## src/rtl/ncl_addsub_dr_if.sv

```systemverilog
// Dual-rail operand/result bundle for ncl_addsub_dr, with the four-phase completion lines.
// Each data bit is a rail pair {hi,lo}: 01=DATA0, 10=DATA1, 00=NULL, 11=illegal.
interface ncl_addsub_dr_if #(
    parameter int unsigned WIDTH = 4
);
    logic [2*WIDTH-1:0] A;
    logic [2*WIDTH-1:0] B;
    logic [1:0]         carryin;
    logic [1:0]         sub;
    logic               ABCOMP;
    logic               carryinCOMP;
    logic [2*WIDTH-1:0] sum;
    logic               sumCOMP;
    logic [1:0]         carryout;
    logic               carryCOMP;
    logic               err;

    modport slave (
        input  A, B, carryin, sub, sumCOMP, carryCOMP,
        output ABCOMP, carryinCOMP, sum, carryout, err
    );

    modport master (
        output A, B, carryin, sub, sumCOMP, carryCOMP,
        input  ABCOMP, carryinCOMP, sum, carryout, err
    );
endinterface

```

## src/rtl/ncl_addsub_dr.sv

```systemverilog
// Clocked dual-rail NCL adder/subtractor: captures a complete DATA wavefront, holds the
// registered result until both downstream acks arrive, then waits for the input NULL wavefront.
module ncl_addsub_dr #(
    parameter int unsigned WIDTH = 4
) (
    input  logic            clk,
    input  logic            init,
    ncl_addsub_dr_if.slave  bus
);

    typedef enum logic [1:0] {
        EMPTY   = 2'd0,
        HOLD    = 2'd1,
        RELEASE = 2'd2
    } state_t;

    state_t             state_q, state_d;
    logic [2*WIDTH-1:0] sum_q, sum_d;
    logic [1:0]         cout_q, cout_d;
    logic               comp_q, comp_d;
    logic               err_q, err_d;

    logic               in_complete;
    logic               in_null;
    logic               in_illegal;
    logic [WIDTH-1:0]   a_v;
    logic [WIDTH-1:0]   b_v;
    logic [WIDTH-1:0]   b_eff;
    logic               cin_v;
    logic               sub_v;
    logic [WIDTH:0]     res;
    logic [2*WIDTH-1:0] res_rails;

    // Rail-pair classification and single-rail decode of the incoming wavefront.
    always_comb begin
        in_complete = 1'b1;
        in_null     = 1'b1;
        in_illegal  = 1'b0;
        a_v         = '0;
        b_v         = '0;
        for (int unsigned i = 0; i < WIDTH; i++) begin
            a_v[i]      = bus.A[2*i+1];
            b_v[i]      = bus.B[2*i+1];
            in_complete = in_complete & (bus.A[2*i+1] ^ bus.A[2*i])
                                      & (bus.B[2*i+1] ^ bus.B[2*i]);
            in_null     = in_null & ~(bus.A[2*i+1] | bus.A[2*i])
                                  & ~(bus.B[2*i+1] | bus.B[2*i]);
            in_illegal  = in_illegal | (bus.A[2*i+1] & bus.A[2*i])
                                     | (bus.B[2*i+1] & bus.B[2*i]);
        end
        in_complete = in_complete & (^bus.carryin) & (^bus.sub);
        in_null     = in_null & ~(|bus.carryin) & ~(|bus.sub);
        in_illegal  = in_illegal | (&bus.carryin) | (&bus.sub);
        cin_v       = bus.carryin[1];
        sub_v       = bus.sub[1];
    end

    always_comb begin
        b_eff     = sub_v ? ~b_v : b_v;
        res       = {1'b0, a_v} + {1'b0, b_eff} + {{WIDTH{1'b0}}, cin_v};
        res_rails = '0;
        for (int unsigned i = 0; i < WIDTH; i++) begin
            res_rails[2*i+1] = res[i];
            res_rails[2*i]   = ~res[i];
        end
    end

    always_ff @(posedge clk) begin
        if (init) begin
            state_q <= EMPTY;
            sum_q   <= '0;
            cout_q  <= '0;
            comp_q  <= 1'b0;
            err_q   <= 1'b0;
        end else begin
            state_q <= state_d;
            sum_q   <= sum_d;
            cout_q  <= cout_d;
            comp_q  <= comp_d;
            err_q   <= err_d;
        end
    end

    always_comb begin
        state_d = state_q;
        sum_d   = sum_q;
        cout_d  = cout_q;
        comp_d  = comp_q;
        err_d   = err_q | in_illegal;
        unique case (state_q)
            EMPTY: begin
                // Downstream acks must have fallen before new DATA goes out.
                if (in_complete && !in_illegal && !bus.sumCOMP && !bus.carryCOMP) begin
                    state_d = HOLD;
                    sum_d   = res_rails;
                    cout_d  = {res[WIDTH], ~res[WIDTH]};
                    comp_d  = 1'b1;
                end
            end
            HOLD: begin
                if (bus.sumCOMP && bus.carryCOMP) begin
                    state_d = RELEASE;
                    sum_d   = '0;
                    cout_d  = '0;
                end
            end
            RELEASE: begin
                if (in_null) begin
                    state_d = EMPTY;
                    comp_d  = 1'b0;
                end
            end
            default: begin
                state_d = EMPTY;
                sum_d   = '0;
                cout_d  = '0;
                comp_d  = 1'b0;
            end
        endcase
    end

    assign bus.sum         = sum_q;
    assign bus.carryout    = cout_q;
    assign bus.ABCOMP      = comp_q;
    assign bus.carryinCOMP = comp_q;
    assign bus.err         = err_q;

endmodule

```

## src/flat_wrapper.sv

```systemverilog
// flat-port wrapper written by rule: the top's interface ports become plain ports
module ncl_addsub_dr_flat 
#(
    parameter int unsigned WIDTH = 4
)
  (clk, init, bus_A, bus_B, bus_carryin, bus_sub, bus_sumCOMP, bus_carryCOMP, bus_ABCOMP, bus_carryinCOMP, bus_sum, bus_carryout, bus_err);
  ncl_addsub_dr_if #(.WIDTH(WIDTH)) bus_i ();
  input  logic clk;
  input  logic init;
  input wire logic [$bits(bus_i.A)-1:0] bus_A;
  input wire logic [$bits(bus_i.B)-1:0] bus_B;
  input wire logic [$bits(bus_i.carryin)-1:0] bus_carryin;
  input wire logic [$bits(bus_i.sub)-1:0] bus_sub;
  input wire logic [$bits(bus_i.sumCOMP)-1:0] bus_sumCOMP;
  input wire logic [$bits(bus_i.carryCOMP)-1:0] bus_carryCOMP;
  output wire logic [$bits(bus_i.ABCOMP)-1:0] bus_ABCOMP;
  output wire logic [$bits(bus_i.carryinCOMP)-1:0] bus_carryinCOMP;
  output wire logic [$bits(bus_i.sum)-1:0] bus_sum;
  output wire logic [$bits(bus_i.carryout)-1:0] bus_carryout;
  output wire logic [$bits(bus_i.err)-1:0] bus_err;
  assign bus_i.A = bus_A;
  assign bus_i.B = bus_B;
  assign bus_i.carryin = bus_carryin;
  assign bus_i.sub = bus_sub;
  assign bus_i.sumCOMP = bus_sumCOMP;
  assign bus_i.carryCOMP = bus_carryCOMP;
  assign bus_ABCOMP = bus_i.ABCOMP;
  assign bus_carryinCOMP = bus_i.carryinCOMP;
  assign bus_sum = bus_i.sum;
  assign bus_carryout = bus_i.carryout;
  assign bus_err = bus_i.err;
  ncl_addsub_dr #(.WIDTH(WIDTH)) u_core (.clk(clk), .init(init), .bus(bus_i));
endmodule
```

## config.mk

```make
export PLATFORM = ihp-sg13g2
export DESIGN_NAME = ncl_addsub_dr_flat
export DESIGN_NICKNAME = d
export VERILOG_FILES = /design/src/rtl/ncl_addsub_dr_if.sv /design/src/rtl/ncl_addsub_dr.sv /design/src/flat_wrapper.sv
export SDC_FILE = /design/constraint.sdc
export NUM_CORES = 1
export LEC_CHECK = 0
export BUFFER_PORTS_ARGS = -buffer_cell sg13g2_buf_2
export CORE_UTILIZATION = 55
export CTS_CLUSTER_SIZE = 4
export DETAILED_ROUTE_END_ITERATION = 10
export GPL_ROUTABILITY_DRIVEN = 0
export MAX_ROUTING_LAYER = Metal4
export PLACE_DENSITY = 0.85
export REMOVE_ABC_BUFFERS = 1
export SLEW_MARGIN = 0
export SYNTH_ARGS = -nofsm -noshare
export SYNTH_HDL_FRONTEND = slang
export SYNTH_SLANG_ARGS = --single-unit
```

## constraint.sdc

```tcl
create_clock -name clk -period 3.05 [get_ports clk]
set_clock_uncertainty 0.05 [all_clocks]
set_input_delay 0 -clock clk [delete_from_list [all_inputs] [get_ports clk]]
set_output_delay 0 -clock clk [all_outputs]
set_load 0.02 [all_outputs]
```

==> impl_metrics.py, run 1 <==
metrics = {
    "floorplanning": {
        "dieHeight_um": 99.3,
        "dieArea_um2": 9860,
        "taps": 0,
        "core_um2": 3860,
        "die_w_um": 99.3,
        "ioPinCount": 37,
        "start_util_pct": 58.9,
        "num_rows": 16,
    },
    "clock_network": {
        "clock_latency_ns": 0.18,
        "cts_root_buf": "buf_2",
        "cts_buffer_depth": 2,
        "cts_resized": 0,
        "clkSinkCount": 14,
        "cts_tree": "done",
        "cts_inserted_buffers": 3,
        "clkTransAtPathRegs_ns": 0.08,
        "cts_setup_buffers": 0,
        "htree_levels": 1,
    },
    "timing": {
        "setup_ws_ns": 1.66,
        "slew_headroom_pct": 90.6,
        "tightest_slew_ns": 0.235,
        "finalCritPeriodShare_pct": 45.5,
        "finalHoldWorstSlack_ns": 0.0248,
        "period_needed_ns": 1.39,
        "timing.fmax_ghz": 0.720,
        "rsz0062_at_grt": "no",
        "timing_hold_violations_final": 0,
        "tns_ns": 0,
        "timing.final.setup_violations": 0,
        "drv_fanout": 0,
        "slew_violations": 0,
    },
    "cells_and_area": {
        "n_fill_cell": 188,
        "nNetsFinal": 242,
        "drive_above_1_share_pct": 20.8,
        "area_delta_synth_final_pct": 16.6,
        "multiInputGateArea_um2": 1370,
        "postLayoutCellArea_um2": 2650,
        "seq_area_um2": 686,
        "diodes": 0,
    },
    "drt": {
        "dr.pass1.iters": 4,
        "ant_nets": 0,
        "totalWireLength_mm": 4.78,
        "num_vias": 1307,
        "drt_iter0_markers": 118,
        "drc_errors": 0,
        "drt-wirelength-per-cell_um": 22.1,
        "viasPerCell": 6.05,
    },
    "synthesis": {
        "avgSynthCellArea_um2": 14.0,
        "synth_cell_types": 30,
        "ys_seq_area_share_pct": 30.1,
        "synth.cell_area_um2": 2280,
        "yosys_warnings": 1,
        "yosys_most_used_dff": "dfrbpq_1",
        "ys_ff_latch": 14,
        "synth_cells": 163,
    },
    "global_route": {
        "antenna_found_initial": 0,
        "grt_max_degree": 9,
        "grt_usage_pct": 10.1,
        "grt_pass1_vias": 1329,
        "grt_pass1_wl_mm": 7.87,
        "overflow": 0,
    },
    "place": {
        "hpwl_mm": 4.00,
        "portBuffers": 36,
        "preCtsSetupSlack_ns": 1.70,
        "place_area_um2": 2590,
    },
    "hold_path": {
        "hp-class": "input port to flip-flop",
    },
    "critical_path": {
        "cp.arrival_ns": 1.40,
        "setup.worst_path.start_class": "input port",
        "criticalPathCategory": "input port to flip-flop",
        "crit_fanout": 8,
        "cp.required_ns": 3.06,
        "endpoint_kind": "flip-flop",
    },
    "job": {
        "maxCapViolCount": 0,
    },
    "pwr": {
        "power.density_nw_per_um2": 148,
        "peakVddDrop_uv": 1440,
        "power_leakage_nw": 90.7,
    },
    "run_status": {
        "outcome": "finished, final reports clean",
    },
}
-- registers in the layout (all words and copies together), names as in the netlist --
register / count
u_core.bus.carryout: 2
u_core.state_q: 2
u_core.bus.err: 1
u_core.bus.sum: 8
u_core.bus.ABCOMP: 1
-- synthesized netlist by cell type, types with 5 or more instances --
| library cell | count | area, µm² |
|---|---|---|
| a21oi_1 | 12 | 109 |
| a22oi_1 | 8 | 86.8 |
| and3_1 | 5 | 63.5 |
| dfrbpq_1 | 14 | 686 |
| inv_1 | 6 | 32.7 |
| nand2_1 | 8 | 58.1 |
| nand4_1 | 6 | 65.3 |
| nor2_1 | 9 | 65.3 |
| nor2b_1 | 10 | 90.7 |
| nor4_1 | 5 | 54.4 |
| o21ai_1 | 21 | 191 |
| or2_1 | 5 | 45.4 |
| xnor2_1 | 10 | 145 |
| xor2_1 | 6 | 87.1 |
-- final timing paths --
| check | startpoint | endpoint | slack (ns) | cells after the start |
|---|---|---|---|---|
| setup / recovery | bus_sumCOMP | u_core.bus.sum[2] | 1.66 | 9 |
| hold / removal | bus_carryCOMP | u_core.state_q[0] | 0.02 | 3 |
| setup reg to reg | u_core.state_q[1] | u_core.bus.sum[2] | 1.67 | 7 |
| hold reg to reg | u_core.bus.err | u_core.bus.err | 0.26 | 2 |
-- layout make-up --
| cell class | instances | share of cell area [%] |
|---|---|---|
| tie | 14 | 3.83 |
| sequential | 14 | 25.9 |
| multi-input combinational | 131 | 51.8 |
| inverter | 6 | 1.23 |
| clock buffer | 3 | 1.03 |
| timing repair buffer | 48 | 16.3 |
-- cells in the final DEF, fill, tap and decap left out --
cell type and n:
buf_2 39, o21ai_1 21, dfrbpq_1 14, tiehi 14, a21oi_1 12, xnor2_1 10, nor2b_1 10, buf_1 10
nor2_1 9, a22oi_1 8, nand2_1 8, inv_1 6, nand4_1 6, xor2_1 6, or2_1 5, and3_1 5
nor4_1 5, nand3_1 4, or4_1 4, nor3_1 3, nand2b_1 3, a21o_1 3, or2_2 2, mux2_2 2
and2_1 2, dlygate4sd3_1 2, nor3_2 1, nand2_2 1, mux2_1 1
-- critical path, stage by stage --
cell	delay, ns
dlygate4sd3_1	0.36
buf_2	0.09
nor3_1	0.12
nand3_1	0.12
nor3_2	0.17
a21oi_1	0.16
buf_1	0.19
o21ai_1	0.12
o21ai_1	0.07
-- per-stage QoR --
stage	std cells	power, mW	util (%)
final	216	0.392	68.7
after detailed placement	211	0.340	67.2
after global routing	216	0.407	68.7
after CTS	216	0.391	68.7
after floorplan	165	0.306	-
after global placement	211	0.336	67.2
-- power by group --
| part | internal (mW) | switching (mW) |
|---|---|---|
| clock network | 0.0198 | 0.0357 |
| logic | 0.0394 | 0.0483 |
| registers | 0.247 | 0.000936 |
-- metal layers --
layer / GRT usage [%] / vias up / routed length (µm)
Metal1: - / 678 / -
Metal2: 19.9 / 591 / 2520
Metal3: 10.4 / 38 / 2110
Metal4: 0 / 0 / 144
Metal5: - / - / 0
-- cell families after synthesis --
family	Yosys count	synth area share [%]
compound gates	44	18.6
other cells	1	0.319
mux	3	2.55
simple gates	68	29.0
buf+inv	17	9.17
flops	14	30.1
xor+xnor	16	10.2
-- timing repair --
action	CTS	global route
hold buffers	2	0
hold endpoints to repair	1	0
setup endpoints to repair	0	0
Power figures use the tool's default switching activity.
==> run 2: changes to the inputs <==
--- a/config.mk
+++ b/config.mk
@@ -6,12 +6,12 @@
 export NUM_CORES = 1
 export LEC_CHECK = 0
 export BUFFER_PORTS_ARGS = -buffer_cell sg13g2_buf_2
-export CORE_UTILIZATION = 55
+export CORE_UTILIZATION = 49
 export CTS_CLUSTER_SIZE = 4
 export DETAILED_ROUTE_END_ITERATION = 10
 export GPL_ROUTABILITY_DRIVEN = 0
 export MAX_ROUTING_LAYER = Metal4
-export PLACE_DENSITY = 0.85
+export PLACE_DENSITY = 0.8
 export REMOVE_ABC_BUFFERS = 1
 export SLEW_MARGIN = 0
 export SYNTH_ARGS = -nofsm -noshare
==> constraint.sdc (replaced) <==
create_clock -name clk -period 1.15 [get_ports clk]
set_clock_uncertainty 0.05 [all_clocks]
set_input_delay 0 -clock clk [delete_from_list [all_inputs] [get_ports clk]]
set_output_delay 0 -clock clk [all_outputs]
set_load 0.02 [all_outputs]
==> impl_metrics.py, run 2 (same netlist as run 1, synthesis figures left out) <==
metrics = {
    "timing": {
        "timing.fmax_ghz": 0.846,
        "timing_hold_violations_final": 0,
        "rsz0062_at_grt": "yes",
        "tns_ns": -0.0919,
        "period_needed_ns": 1.18,
        "slew_headroom_pct": 92.1,
        "tightest_slew_ns": 0.198,
        "timing.final.setup_violations": 7,
        "finalHoldWorstSlack_ns": 0.0464,
        "slew_violations": 0,
        "setup_ws_ns": -0.0319,
        "drv_fanout": 0,
        "finalCritPeriodShare_pct": 103,
    },
    "cells_and_area": {
        "diodes": 0,
        "instances_no_fill": 230,
        "largest_reg_flops": 8,
        "seq_area_um2": 686,
        "area_delta_synth_final_pct": 23.8,
        "nNetsFinal": 256,
        "fin_util_pct": 64.7,
        "mostFrequentLayoutCells": "buf_2, o21ai_1, buf_1, dfrbpq_1, tiehi",
        "n_fill_cell": 242,
        "drive_above_1_share_pct": 24.3,
        "layout_commonest_cell": "buf_2",
        "multiInputGateArea_um2": 1420,
    },
    "global_route": {
        "grt_pass1_wl_mm": 8.46,
        "grt_pass1_vias": 1422,
        "overflow": 0,
        "grt_max_degree": 9,
        "antenna_found_initial": 0,
        "grt_usage_pct": 9.58,
    },
    "critical_path": {
        "setup.worst_path.start_class": "flip-flop",
        "criticalPathCategory": "flip-flop to flip-flop",
        "cp.arrival_ns": 1.18,
        "endpoint_kind": "flip-flop",
        "cp.required_ns": 1.15,
        "crit_fanout": 3,
    },
    "drt": {
        "ant_nets": 0,
        "drt-wirelength-per-cell_um": 22.2,
        "totalWireLength_mm": 5.10,
        "num_vias": 1382,
        "drc_errors": 0,
        "viasPerCell": 6.01,
        "dr.pass1.iters": 4,
        "drt_iter0_markers": 123,
    },
    "clock_network": {
        "cts_tree": "done",
        "clkTransAtPathRegs_ns": 0.07,
        "htree_levels": 1,
        "clock_latency_ns": 0.17,
        "cts_inserted_buffers": 3,
        "clkSinkCount": 14,
        "cts_buffer_depth": 2,
        "cts_root_buf": "buf_2",
    },
    "floorplanning": {
        "dieHeight_um": 103,
        "num_rows": 17,
        "taps": 0,
        "dieArea_um2": 10600,
        "die_w_um": 103,
        "core_um2": 4350,
        "ioPinCount": 37,
        "start_util_pct": 52.3,
    },
    "place": {
        "preCtsSetupSlack_ns": -0.0498,
        "dp.cells": 220,
        "portBuffers": 36,
        "hpwl_mm": 4.15,
    },
    "run_status": {
        "violations": "negative setup slack",
        "outcome": "complete, but fails checks",
    },
    "job": {
        "maxCapViolCount": 0,
    },
    "hold_path": {
        "hp-class": "input port to flip-flop",
    },
    "pwr": {
        "peakVddDrop_uv": 1280,
        "power.density_nw_per_um2": 372,
        "power_leakage_nw": 109,
    },
}
## run 2: layout make-up
type	count	share of cell area, %
inverter	6	1.16
sequential	14	24.4
multi-input combinational	131	50.3
clock buffer	3	0.966
timing repair buffer	62	19.6
tie	14	3.61
## run 2: what timing repair did
item	in CTS	in global routing
setup endpoints to repair	10	12
endpoints found under the hold margin	2	0
resized for setup	1	8
hold buffers	3	0
pin swaps	5	17
setup buffers	1	5
## run 2: stage by stage
stage / power (mW) / cell area [µm²]
6_report: 1.05 / 2820
5_1_grt: 1.09 / 2820
4_1_cts: 1.05 / 2750
3_5_place_dp: 0.908 / 2660
3_3_place_gp: 0.899 / 2660
2_1_floorplan: 0.812 / 2190
## run 2: power by group
part           switching, mW  total [mW]  internal (mW)
Clock                 0.0870       0.139         0.0524
Sequential           0.00286       0.660          0.657
Combinational          0.135       0.249          0.114
## run 2: worst paths after layout
path,start,endpoint,slack (ns),depth (start not counted)
setup / recovery,u_core.state_q[1],u_core.bus.carryout[0],-0.03,8
hold / removal,bus_sumCOMP,u_core.state_q[0],0.05,3
setup reg to reg,u_core.state_q[1],u_core.bus.carryout[0],-0.03,8
hold reg to reg,u_core.bus.err,u_core.bus.err,0.26,2
## run 2: worst max-delay path: stages (launching register included)
cell and delay, ns:
dfrbpq_1 0.20, nor3_2 0.07, nand3_1 0.10, nor3_2 0.18, nand2_2 0.08, buf_1 0.07
buf_2 0.07, or4_1 0.17, a21oi_2 0.08
## run 2: routing by layer
metal / global-route usage [%] / up-vias / wire [µm]
Metal1: - / 708 / -
Metal2: 17.7 / 605 / 2570
Metal3: 10.1 / 69 / 2190
Metal4: 0.827 / 0 / 341
Metal5: - / - / 0
==> run 3: changes to the inputs <==
--- a/config.mk
+++ b/config.mk
@@ -13,7 +13,7 @@
 export MAX_ROUTING_LAYER = Metal4
 export PLACE_DENSITY = 0.8
 export REMOVE_ABC_BUFFERS = 1
-export SLEW_MARGIN = 0
+export SETUP_SLACK_MARGIN = 0.02
 export SYNTH_ARGS = -nofsm -noshare
 export SYNTH_HDL_FRONTEND = slang
 export SYNTH_SLANG_ARGS = --single-unit
==> impl_metrics.py, run 3 (same netlist as run 1, synthesis figures left out) <==
metrics = {
    "critical_path": {
        "slowest_stage": "or4_1",
        "crit_buf_inv": 0,
        "worstPathCellList": "nor3_2 -> nand3_1 -> nor3_2 -> nand2_2 -> or4_1 -> o21ai_1",
        "crit_fanout": 7,
        "setup.worst_path.start_class": "flip-flop",
        "cp.arrival_ns": 1.17,
        "path_delay_family": "simple AND/OR/NAND/NOR gates",
        "criticalPathCategory": "flip-flop to flip-flop",
        "ff2ff_setup_slack_ns": -0.03,
        "max_stage_delay_ns": 0.25,
        "cpMostUsedCell": "nor3_2",
        "endpoint_kind": "flip-flop",
        "cp.required_ns": 1.14,
    },
    "global_route": {
        "overflow": 0,
        "grt_usage_pct": 9.58,
        "grt_pass1_vias": 1422,
        "grt_max_degree": 9,
        "grt_pass1_wl_mm": 8.46,
        "antenna_found_initial": 0,
    },
    "floorplanning": {
        "dieHeight_um": 103,
        "start_util_pct": 52.3,
        "num_rows": 17,
        "taps": 0,
        "die_w_um": 103,
        "core_um2": 4350,
        "dieArea_um2": 10600,
        "ioPinCount": 37,
    },
    "clock_network": {
        "htree_levels": 1,
        "clock_latency_ns": 0.17,
        "clkSinkCount": 14,
        "cts_tree": "done",
        "cts_root_buf": "buf_2",
        "clkTransAtPathRegs_ns": 0.07,
        "cts_inserted_buffers": 3,
        "cts_buffer_depth": 2,
    },
    "timing": {
        "timing.final.setup_violations": 7,
        "slew_violations": 0,
        "setup_ws_ns": -0.0337,
        "finalCritPeriodShare_pct": 103,
        "timing_hold_violations_final": 0,
        "tightest_slew_ns": 0.196,
        "tns_ns": -0.104,
        "period_needed_ns": 1.18,
        "finalHoldWorstSlack_ns": 0.0520,
        "drv_fanout": 0,
        "rsz0062_at_grt": "yes",
        "timing.fmax_ghz": 0.845,
        "slew_headroom_pct": 92.2,
    },
    "cells_and_area": {
        "largest_reg_flops": 8,
        "layout_commonest_cell": "buf_2",
        "diodes": 0,
        "instances_no_fill": 230,
        "area_delta_synth_final_pct": 23.8,
        "multiInputGateArea_um2": 1420,
        "n_fill_cell": 241,
        "nNetsFinal": 256,
        "fin_util_pct": 64.8,
        "mostFrequentLayoutCells": "buf_2, o21ai_1, buf_1, dfrbpq_1, tiehi",
        "drive_above_1_share_pct": 24.8,
        "seq_area_um2": 686,
    },
    "place": {
        "dp.cells": 220,
        "hpwl_mm": 4.15,
        "portBuffers": 36,
    },
    "run_status": {
        "violations": "negative setup slack",
        "outcome": "complete, but fails checks",
    },
    "drt": {
        "totalWireLength_mm": 5.09,
        "drt_iter0_markers": 136,
        "drc_errors": 0,
        "viasPerCell": 6.03,
        "drt-wirelength-per-cell_um": 22.1,
        "dr.pass1.iters": 4,
        "num_vias": 1387,
        "ant_nets": 0,
    },
    "pwr": {
        "power_mw": 1.05,
        "power_leakage_nw": 109,
        "peakVddDrop_uv": 1280,
        "power.density_nw_per_um2": 372,
    },
    "job": {
        "maxCapViolCount": 0,
    },
    "hold_path": {
        "hp-class": "input port to flip-flop",
    },
}
[run 3: changes by cell type in the layout (fill, tap and decap cells not counted)]
cell | before | now
buf_1 | 18 | 17
buf_2 | 44 | 45
[run 3: metrics by stage]
step | instance area (µm²) | setup slack, ns
3_5_place_dp | 2660 | -0.0498
4_1_cts | 2750 | -0.0121
2_1_floorplan | 2190 | -0.116
5_1_grt | 2820 | -0.102
6_report | 2820 | -0.0337
3_3_place_gp | 2660 | 0.00425
[run 3: final cells by class]
type,count,share of cell area [%]
multi-input combinational,131,50.3
sequential,14,24.3
timing repair buffer,62,19.6
tie,14,3.61
inverter,6,1.16
clock buffer,3,0.966
[run 3: worst min-delay path, cell delays in order]
cell	delay [ns]
buf_2	0.07
and3_1	0.13
nor4_2	0.04
[run 3: worst paths after layout]
check	depth (start not counted)	endpoint	start
max	6	u_core.bus.sum[4]	u_core.state_q[1]
min	3	u_core.state_q[0]	bus_sumCOMP
max reg2reg	6	u_core.bus.sum[4]	u_core.state_q[1]
min reg2reg	2	u_core.bus.err	u_core.bus.err
[run 3: metal layers]
metal | routed length (µm) | global-route usage, % | vias up
Metal1 | - | - | 708
Metal2 | 2560 | 17.7 | 607
Metal3 | 2180 | 10.1 | 72
Metal4 | 346 | 0.827 | 0
Metal5 | 0 | - | -
[run 3: timing repair]
item,in CTS,in global routing
endpoints found under the setup margin,11,12
pin swaps,12,12
gates resized for setup,1,9
hold endpoints to repair,2,0
gates cloned,0,0
setup buffers,1,5
hold buffers,3,0
[run 3: power breakdown]
part | total [mW] | switching (mW) | internal (mW)
sequential | 0.660 | 0.00292 | 0.657
clock | 0.139 | 0.0869 | 0.0524
combinational | 0.248 | 0.135 | 0.114
total | 1.05 | 0.224 | 0.823
